<file path="src/rtl/addac_pkg.sv">
// Shared definitions for the 4-bit adder/accumulator slice.
package addac_pkg;

   localparam int unsigned WIDTH = 4;

   // Operation encoding, keyed by {sel1, sel0}.
   typedef enum logic [1:0] {
      OP_ADD  = 2'b00,
      OP_SUB  = 2'b01,
      OP_LOAD = 2'b10,
      OP_CLR  = 2'b11
   } addac_op_e;

   function automatic addac_op_e decode_op(input logic sel1, input logic sel0);
      return addac_op_e'({sel1, sel0});
   endfunction

endpackage

</file>
<file path="src/rtl/full_adder.sv">
// Single-bit full adder, one stage of the accumulator's ripple-carry chain.
module full_adder (
   input  logic a,
   input  logic b,
   input  logic ci,
   output logic s,
   output logic co
);

   always_comb begin
      s  = a ^ b ^ ci;
      co = (a & b) | (ci & (a ^ b));
   end

endmodule

</file>
<file path="src/rtl/addac_4.sv">
// 4-bit accumulator: ripple adder/subtractor feeding an accumulator register with
// a registered carry flag. Outputs are direct register outputs, one-clock latency.
module addac_4
   import addac_pkg::*;
(
   input  logic             clk,
   input  logic             rst,
   input  logic [WIDTH-1:0] a,
   input  logic             sel0,
   input  logic             sel1,
   input  logic             cin,
   output logic [WIDTH-1:0] s,
   output logic             cout
);

   logic [WIDTH-1:0] acc_q, acc_d;
   logic             cf_q, cf_d;
   logic [WIDTH-1:0] b;
   logic [WIDTH-1:0] sum;
   logic [WIDTH:0]   carry;
   addac_op_e        op;

   assign op       = decode_op(sel1, sel0);
   assign b        = sel0 ? ~a : a;
   assign carry[0] = cin;

   for (genvar i = 0; i < WIDTH; i++) begin : g_ripple
      full_adder u_fa (
         .a  (acc_q[i]),
         .b  (b[i]),
         .ci (carry[i]),
         .s  (sum[i]),
         .co (carry[i+1])
      );
   end

   always_comb begin
      acc_d = acc_q;
      cf_d  = cf_q;
      unique case (op)
         OP_ADD, OP_SUB: begin
            acc_d = sum;
            cf_d  = carry[WIDTH];
         end
         OP_LOAD: begin
            acc_d = a;
            cf_d  = 1'b0;
         end
         OP_CLR: begin
            acc_d = '0;
            cf_d  = 1'b0;
         end
         default: begin
            acc_d = '0;
            cf_d  = 1'b0;
         end
      endcase
   end

   // Synchronous active-low reset overrides any selected operation.
   always_ff @(posedge clk) begin
      if (!rst) begin
         acc_q <= '0;
         cf_q  <= 1'b0;
      end else begin
         acc_q <= acc_d;
         cf_q  <= cf_d;
      end
   end

   assign s    = acc_q;
   assign cout = cf_q;

endmodule

</file>
<file path="config.mk">
export PLATFORM = ihp-sg13g2
export DESIGN_NAME = addac_4
export DESIGN_NICKNAME = d
export VERILOG_FILES = /design/src/rtl/addac_pkg.sv /design/src/rtl/full_adder.sv /design/src/rtl/addac_4.sv
export SDC_FILE = /design/constraint.sdc
export NUM_CORES = 1
export LEC_CHECK = 0
export ABC_AREA = 1
export ABC_CLOCK_PERIOD_IN_PS = 2700
export BUFFER_PORTS_ARGS = -buffer_cell sg13g2_buf_2
export CORE_AREA = 25 25 88 91
export CTS_CLUSTER_DIAMETER = 200
export DETAILED_ROUTE_END_ITERATION = 10
export DIE_AREA = 0 0 113 116
export MAX_ROUTING_LAYER = Metal4
export PLACE_DENSITY = 0.37
export SYNTH_ARGS = -nofsm -noshare
export SYNTH_HDL_FRONTEND = slang
export SYNTH_SLANG_ARGS = --single-unit
</file>
<file path="constraint.sdc">
create_clock -name clk -period 2.7 [get_ports clk]
set_input_delay 0.135 -clock clk [delete_from_list [all_inputs] [get_ports clk]]
set_output_delay 0.135 -clock clk [all_outputs]
set_load 0.05 [all_outputs]
</file>
==> results of run 1 <==
metrics by stage:
| step | cells | hold slack [ps] | util | instance area, um^2 |
|---|---|---|---|---|
| floorplan | 55 | 221 | - | 760 |
| global placement | 64 | 338 | 0.208 | 833 |
| detailed placement | 64 | 336 | 0.208 | 833 |
| CTS | 68 | 172 | 0.216 | 865 |
| global route | 68 | 183 | 0.216 | 865 |
| finish | 68 | 184 | 0.216 | 865 |
path summary, 6_finish.rpt:
check        slack [ps]         endpoint       startpoint  depth (start not counted)
max reg2reg        1790  s[3]$_SDFF_PN0_  s[0]$_SDFF_PN0_                          9
max                1760  s[3]$_SDFF_PN0_             sel0                         10
min                 180  s[1]$_SDFF_PN0_              rst                          3
min reg2reg         340  cout$_SDFF_PN0_  s[3]$_SDFF_PN0_                          2
routing by layer:
metal,track usage,up-vias,share of wire
Metal5,-,-,0
Metal3,0.0252,4,0.43
Metal4,0,0,0.0094
Metal2,0.0429,126,0.56
Metal1,-,191,-
power by group through the flow:
stage               Combinational, mW  Sequential, mW  Clock [mW]
floorplan                      0.0533           0.114           0
global placement               0.0661           0.113           0
detailed placement             0.0669           0.114           0
CTS                            0.0670           0.112      0.0464
global route                   0.0723           0.113      0.0507
finish                         0.0661           0.112      0.0429
worst reg2reg max path, delay by kind of cell (launching register included):
kind	cells	stage delay, ps
AO/OA/AOI/OAI	3	260
buffers and inverters	1	60
flip-flops	1	180
AND/OR/NAND/NOR	5	300
final cells by class:
| class | count | area, um^2 | share of cell area |
|---|---|---|---|
| Timing Repair Buffer | 14 | 125 | 0.145 |
| Sequential cell | 5 | 245 | 0.283 |
| Clock inverter | 1 | 5.44 | 0.00629 |
| Inverter | 3 | 16.3 | 0.0189 |
| Clock buffer | 3 | 27.2 | 0.0314 |
| Tie cell | 5 | 36.3 | 0.0419 |
| Multi-Input combinational cell | 37 | 410 | 0.474 |
cells by family (layout without fill, tap and decap cells):
logic type,Yosys count,in the layout,synth area share
xor gates and xnor gates,10,10,0.199
and+or+nand+nor,16,16,0.211
DFF,5,5,0.335
buffers and inverters,8,21,0.0943
other,1,5,0.00993
AOI/OAI and AO/OA,11,11,0.151
flip-flops by register name, summed over array words and instances, names as in the netlist:
signal and count:
cout 1, s 4
synthesized netlist by cell type:
cell type  number  share of area
nand2_1         1         0.0099
xor2_1          1          0.020
dfrbpq_1        5           0.33
xnor2_1         9           0.18
tiehi           1         0.0099
nor2_2          1          0.015
nand2_2         5          0.074
nor2b_1         5          0.062
buf_8           1          0.032
nand2b_1        3          0.037
a21oi_1         4          0.050
a21oi_2         2          0.040
inv_1           3          0.022
o21ai_1         5          0.062
buf_1           4          0.040
nand3_1         1          0.012
layout by cell type, fill, tap and decap left out:
cell type   n
tiehi       5
xnor2_1     9
xor2_1      1
nor2_2      1
nand3_1     1
nand2b_1    3
a21oi_1     4
nand2_2     5
a21oi_2     2
inv_1       4
buf_2      16
dfrbpq_1    5
o21ai_1     5
nor2b_1     5
buf_1       1
nand2_1     1
==> impl_metrics.tcl, run 1 <==
set metrics [dict create \
    tns_ps 0 \
    routedWlPerCell_um 20.3 \
    antenna_cells 0 \
    fin_crit_sh 0.350 \
    ys_ff_latch 5 \
    die_w_um 113 \
    ys_seq_area_frac 0.335 \
    cp-end-kind "register" \
    n_tap_cell 0 \
    cp.required_ps 2730 \
    wl_metal3_um 598 \
    finClkSkew_ps 5.45 \
    routedLengthmetal2_um 770 \
    worstMarginPinSlew_ps 172 \
    num_vias 321 \
    switchingPower_uw 62.1 \
    worstSetupStartpointType "input port" \
    status "completed" \
    drv_slew 0 \
    routed_via_density 4.72 \
    final_nets 78 \
    power_density_nw_per_um2 255 \
    grt_pass1_wl_um 2180 \
    cpMaxStageDelayCell "xnor2_1" \
    maxSlewHeadroom 0.931 \
    grt_pass1_vias 374 \
    ctsHoldBuffers 0 \
    path_clk_slew_ps 40 \
    grt_usage 0.0229 \
    drv_fanout 0 \
    crit_type "in -> reg" \
    area_growth_pct 18.4 \
    die_h_um 116 \
    start_util 0.182 \
    fmax_mhz 1060 \
    drtAntennaViolNets 0 \
    finalCriticalPeriod_ps 944 \
    root_buffer "buf_2" \
    hold_class "in -> reg" \
    htree_levels 1 \
    setup_ws_ps 1760 \
    clockPowerShare 0.194 \
    path_delay_family "simple AND/OR/NAND/NOR gates" \
    setup_viol 0 \
    path_max_fanout 8 \
    crit_top_cell "nand2_2" \
    die_area_um2 13100 \
    layout-drive-gt1-share 0.353 \
    pre_cts_ws_ps 1580 \
    ys_warn_count 1 \
    power_uw 221 \
    power_frac_comb 0.299 \
    critPathBufInv 1 \
    dr_wl_metal4_um 13 \
    maxCapViolCount 0 \
    rsz0062_at_grt "false" \
    coreArea_um2 4010 \
    antenna_found_initial 0 \
    syn_avg_cell_area_um2 14.3 \
    synth_cell_types 16 \
    syn-cell-area_um2 731 \
    grt-ovfl-total 0 \
    cts_made_buffers 3 \
    grt_max_degree 9 \
    first_iter_violations 5 \
    routed_wl_um 1380 \
    clk_latency_ps 140 \
    worst_ep_arrival_time_ps 970 \
    power_switching_share 0.281 \
    nFillCells 301 \
    peakVddDrop_uv 1420 \
    critPathMaxStageDelay_ps 160 \
    cts.repair.resized 0 \
    crit_path_cell_trace "buf_2 -> xnor2_1 -> nor2_2 -> a21oi_2 -> o21ai_1 -> nand2_2 -> nand2_2 -> nand2_2 -> nand2_2 -> a21oi_2" \
    drc 0 \
    drt_pass1_iterations 2 \
    post-cts-setup-buffers 0 \
    hold_viol_final 0 \
    io_buffer_count 13 \
    clock_sinks 5 \
    cts_tree "built" \
    num_io_pins 14 \
    p_int_uw 159 \
    cts_max_path_buffers 2 \
    p_seq_frac 0.507 \
    rows 17 \
    leakage_nw 197 \
    synthCells 51 \
    place.gp.congestion 0.591 \
    dp_hpwl_um 1190 \
]
No activity file was read; power rests on OpenSTA's default activity.
==> run 2, diff against run 1 <==
--- a/config.mk
+++ b/config.mk
@@ -6,7 +6,7 @@
 export NUM_CORES = 1
 export LEC_CHECK = 0
 export ABC_AREA = 1
-export ABC_CLOCK_PERIOD_IN_PS = 2700
+export ABC_CLOCK_PERIOD_IN_PS = 900
 export BUFFER_PORTS_ARGS = -buffer_cell sg13g2_buf_2
 export CORE_AREA = 25 25 88 91
 export CTS_CLUSTER_DIAMETER = 200
==> constraint.sdc (replaced) <==
create_clock -name clk -period 0.9 [get_ports clk]
set_input_delay 0.045 -clock clk [delete_from_list [all_inputs] [get_ports clk]]
set_output_delay 0.045 -clock clk [all_outputs]
set_load 0.05 [all_outputs]
==> run 2 against run 1 <==
Against the previous run:
- global-route usage down 0.14 points
- design area grew 8.6%
- sequential power rose to 3.0 times the previous value
- via count increased by 2.8%
- largest cell class unchanged
- critical path type is now reg -> reg
- wire length up 4.8%
- setup slack got worse by 1700 ps
- clock power increased to 3.0 times the previous value
- clock-buffer cell count is the same
- combinational power rose to 3.3 times the previous value
==> impl_metrics.tcl, run 2 (same netlist as run 1, synthesis figures left out) <==
set metrics [dict create \
    cp-end-kind "register" \
    dr_wl_metal4_um 28 \
    routedWlPerCell_um 19.1 \
    worst_ep_arrival_time_ps 910 \
    die_h_um 116 \
    root_buffer "buf_2" \
    n_tap_cell 0 \
    hold_ws_ps 91.8 \
    htree_levels 1 \
    hold_class "in -> reg" \
    status "completed" \
    clk_latency_ps 150 \
    drt_pass1_iterations 4 \
    fin_area_um2 940 \
    final_util 0.234 \
    coreArea_um2 4010 \
    routed_wl_um 1450 \
    dp_hpwl_um 1220 \
    multiInputGateArea_um2 415 \
    worstSetupStartpointType "register" \
    num_io_pins 14 \
    path_clk_slew_ps 50 \
    tns_ps 0 \
    pre_cts_ws_ps -69.8 \
    cp.required_ps 930 \
    wl_metal3_um 610 \
    path_max_fanout 3 \
    clock_sinks 5 \
    cts_tree "built" \
    routed_via_density 4.34 \
    regArea_um2 249 \
    crit_type "reg -> reg" \
    io_buffer_count 13 \
    fmax_mhz 1140 \
    rows 17 \
    rsz0062_at_grt "true" \
    place.gp.congestion 0.578 \
    final_cell_mix "buf_2, xnor2_1, buf_1" \
    drv_fanout 0 \
    routedLengthmetal2_um 809 \
    maxSlewHeadroom 0.934 \
    grt-ovfl-total 0 \
    grt_pass1_vias 357 \
    peakVddDrop_uv 3850 \
    reg2reg_slack_ps 20 \
    grt_max_degree 9 \
    cts_made_buffers 3 \
    critPathMaxStageDelay_ps 200 \
    maxCapViolCount 0 \
    final_common_cell "buf_2" \
    area_growth_pct 28.5 \
    grt_usage 0.0215 \
    fin_crit_sh 0.975 \
    leakage_nw 194 \
    antenna_cells 0 \
    layout-drive-gt1-share 0.382 \
    nFillCells 296 \
    drv_slew 0 \
    cpMaxStageDelayCell "dfrbpq_2" \
    crit_top_cell "nand2_2" \
    power_density_nw_per_um2 733 \
    antenna_found_initial 0 \
    first_iter_violations 6 \
    setup_viol 0 \
    worstMarginPinSlew_ps 167 \
    hold_viol_final 0 \
    largest_reg_flops 4 \
    placed_area_um2 878 \
    setup_ws_ps 22.7 \
    finClkSkew_ps 9.40 \
    crit_path_cell_trace "xor2_1 -> o21ai_1 -> nand2_2 -> nand2_2 -> nand2_2 -> nand2_2 -> a21oi_2" \
    drtAntennaViolNets 0 \
    cts_max_path_buffers 2 \
    finalCriticalPeriod_ps 877 \
    grt_pass1_wl_um 2090 \
    drc 0 \
    num_vias 330 \
    die_area_um2 13100 \
    start_util 0.182 \
    final_nets 86 \
    die_w_um 113 \
]
[run 2: cell count changes in the layout (fill, tap and decap cells not counted), sizes merged]
cell	before	now
buf	17	25
[run 2: stage by stage]
step	std cells	total power [mW]
after floorplan	55	0.501
after global placement	70	0.551
after detailed placement	70	0.553
after CTS	76	0.695
after global routing	76	0.728
final	76	0.689
[run 2: critical path, delay by kind of cell (launching register included)]
kind	cells	cell delay, ps
xor+xnor	1	110
simple gates	4	230
flops	1	200
compound gates	2	230
[run 2: final timing paths]
path	start	cells after the start	endpoint
setup / recovery	s[1]$_SDFF_PN0_	7	s[3]$_SDFF_PN0_
hold reg to reg	s[3]$_SDFF_PN0_	2	cout$_SDFF_PN0_
hold / removal	rst	3	s[1]$_SDFF_PN0_
setup reg to reg	s[1]$_SDFF_PN0_	7	s[3]$_SDFF_PN0_
[run 2: layout make-up]
class | instances | area share
Multi-Input combinational cell | 37 | 0.442
Sequential cell | 5 | 0.264
Timing Repair Buffer | 22 | 0.197
Tie cell | 5 | 0.0386
Clock buffer | 3 | 0.0290
Inverter | 3 | 0.0232
Clock inverter | 1 | 0.00579
[run 2: what timing repair did]
| action | 4_1_cts | 5_1_grt |
|---|---|---|
| setup buffers | 2 | 0 |
| setup endpoints to repair | 2 | 3 |
| hold buffers | 0 | 0 |
| resized for setup | 2 | 3 |
| pin swaps | 3 | 2 |
[run 2: per-layer routing]
| metal | track usage | share of wire | vias to the layer above |
|---|---|---|---|
| Metal1 | - | - | 205 |
| Metal2 | 0.0408 | 0.56 | 121 |
| Metal3 | 0.0232 | 0.42 | 4 |
| Metal4 | 0 | 0.019 | 0 |
| Metal5 | - | 0 | - |
[run 2: power breakdown]
part           switching (mW)  total (mW)  internal, mW
sequential             0.0105       0.339         0.329
combinational           0.125       0.219        0.0943
clock                  0.0614       0.130        0.0688
==> run 3, diff against run 2 <==
--- a/config.mk
+++ b/config.mk
@@ -6,7 +6,7 @@
 export NUM_CORES = 1
 export LEC_CHECK = 0
 export ABC_AREA = 1
-export ABC_CLOCK_PERIOD_IN_PS = 900
+export ABC_CLOCK_PERIOD_IN_PS = 950
 export BUFFER_PORTS_ARGS = -buffer_cell sg13g2_buf_2
 export CORE_AREA = 25 25 88 91
 export CTS_CLUSTER_DIAMETER = 200
==> constraint.sdc (replaced) <==
create_clock -name clk -period 0.95 [get_ports clk]
set_input_delay 0.0475 -clock clk [delete_from_list [all_inputs] [get_ports clk]]
set_output_delay 0.0475 -clock clk [all_outputs]
set_load 0.05 [all_outputs]
==> run 3 against run 2 <==
Against the previous run:
- setup slack better by 38 ps
- combinational power down 11%
- utilization fell by 0.90 points
- total power shrank 7.2%
- hold slack got worse by 6.9 ps
- die area unchanged
- wire length decreased by 2.1%
==> impl_metrics.tcl, run 3 (same netlist as run 1, synthesis figures left out) <==
set metrics [dict create \
    rsz0062_at_grt "true" \
    num_vias 327 \
    peakVddDrop_uv 1280 \
    die_area_um2 13100 \
    setup_viol 0 \
    path_delay_family "compound AO/OA/AOI/OAI gates" \
    fmax_mhz 1120 \
    grt_pass1_vias 359 \
    hold_viol_final 0 \
    die_w_um 113 \
    crit_top_cell "nand2_2" \
    cp-end-kind "register" \
    crit_path_cell_trace "inv_4 -> nand2_2 -> a21oi_2 -> o21ai_1 -> nand2_2 -> nand2_2 -> nand2_2 -> nand2_2 -> a21oi_2" \
    first_iter_violations 14 \
    io_buffer_count 13 \
    worstMarginPinSlew_ps 169 \
    power_density_nw_per_um2 708 \
    timing.rr.end "s[3]$_SDFF_PN0_" \
    maxCapViolCount 0 \
    antenna_cells 0 \
    status "completed" \
    routedWlPerCell_um 19.7 \
    cts_max_path_buffers 2 \
    grt_pass1_wl_um 2160 \
    start_util 0.182 \
    fin_crit_sh 0.937 \
    grt_usage 0.0224 \
    crit_type "reg -> reg" \
    largest_reg_flops 4 \
    hp-start "rst" \
    drc 0 \
    worst_ep_arrival_time_ps 910 \
    rows 17 \
    grt-ovfl-total 0 \
    die_h_um 116 \
    hold_class "in -> reg" \
    drv_fanout 0 \
    path_max_fanout 2 \
    final_common_cell "buf_2" \
    critPathBufInv 1 \
    drt_pass1_iterations 2 \
    drtAntennaViolNets 0 \
    clk_latency_ps 150 \
    cp.required_ps 970 \
    cts_tree "built" \
    power_uw 640 \
    cpMaxStageDelayCell "dfrbpq_2" \
    coreArea_um2 4010 \
    hold_depth 3 \
    clock_sinks 5 \
    place.gp.congestion 0.590 \
    reg2reg_slack_ps 60 \
    htree_levels 1 \
    num_io_pins 14 \
    path_clk_slew_ps 50 \
    finClkSkew_ps 8.02 \
    critPathMaxStageDelay_ps 200 \
    final_nets 82 \
    drv_slew 0 \
    routed_via_density 4.54 \
    hold_ws_ps 84.9 \
    worstSetupStartpointType "register" \
    area_growth_pct 23.6 \
    reg2reg_depth 9 \
    n_tap_cell 0 \
    maxSlewHeadroom 0.933 \
    leakage_nw 195 \
    root_buffer "buf_2" \
    final_cell_mix "buf_2, xnor2_1" \
    cts_made_buffers 3 \
    nFillCells 302 \
    whs_endpoint "s[1]$_SDFF_PN0_" \
    dp_hpwl_um 1190 \
    layout-drive-gt1-share 0.375 \
    r2r_start "s[0]$_SDFF_PN0_" \
    grt_max_degree 9 \
    finalCriticalPeriod_ps 890 \
    antenna_found_initial 0 \
    routed_wl_um 1420 \
]
==> run 3: cell count changes in the layout (fill, tap and decap cells not counted) <==
cell,delta
a21oi_2,-1
buf_1,-3
buf_2,-1
a21oi_1,+1
==> run 3: cell type report <==
class	count	area [um^2]	share of cell area
inverter	3	21.8	0.0241
clock buffer	3	27.2	0.0301
sequential	5	249	0.275
timing repair buffer	18	154	0.171
clock inverter	1	5.44	0.00602
tie	5	36.3	0.0402
multi-input combinational	37	410	0.454
==> run 3: worst register-to-register path, stage by stage, from the launching register on <==
cell and delay, ps:
dfrbpq_2 200, inv_4 30, nand2_2 40, a21oi_2 70
o21ai_1 160, nand2_2 80, nand2_2 40, nand2_2 50
nand2_2 40, a21oi_2 50
==> run 3: stage by stage <==
| stage | std cells | setup WS (ps) | util | setup TNS, ps | area, um^2 |
|---|---|---|---|---|---|
| floorplan | 55 | 87.2 | - | 0 | 760 |
| global placement | 67 | -0.603 | 0.213 | -0.603 | 855 |
| detailed placement | 67 | -7.46 | 0.213 | -7.46 | 855 |
| CTS | 71 | 29.2 | 0.221 | 0 | 887 |
| global route | 72 | -11.2 | 0.225 | -11.2 | 904 |
| finish | 72 | 60.2 | 0.225 | 0 | 904 |
==> run 3: routing by layer <==
metal   vias up  GRT usage  wire (um)
Metal2      128     0.0404        799
Metal3        0     0.0258        619
Metal5        -          -          0
Metal4        0          0          0
Metal1      199          -          -
==> run 3: timing repair <==
action	in CTS	in global routing
hold buffers	0	0
setup buffers	0	1
resized for setup	0	4
setup endpoints to repair	0	2
==> run 3: worst max path at each step <==
stage               slack, ps              end             from  cells past startpoint
global route              -10  s[3]$_SDFF_PN0_  s[0]$_SDFF_PN0_                      9
finish                     60  s[3]$_SDFF_PN0_  s[0]$_SDFF_PN0_                      9
CTS                        30  s[3]$_SDFF_PN0_  s[0]$_SDFF_PN0_                      9
floorplan                  90  s[3]$_SDFF_PN0_             sel0                      9
detailed placement         -7  s[3]$_SDFF_PN0_             sel0                     10
global placement         -0.6  s[3]$_SDFF_PN0_             sel0                     10
==> run 3: power breakdown <==
group | switching, mW | total (mW) | internal, mW
Sequential | 0.0101 | 0.322 | 0.312
Clock | 0.0589 | 0.124 | 0.0652
Combinational | 0.112 | 0.194 | 0.0815
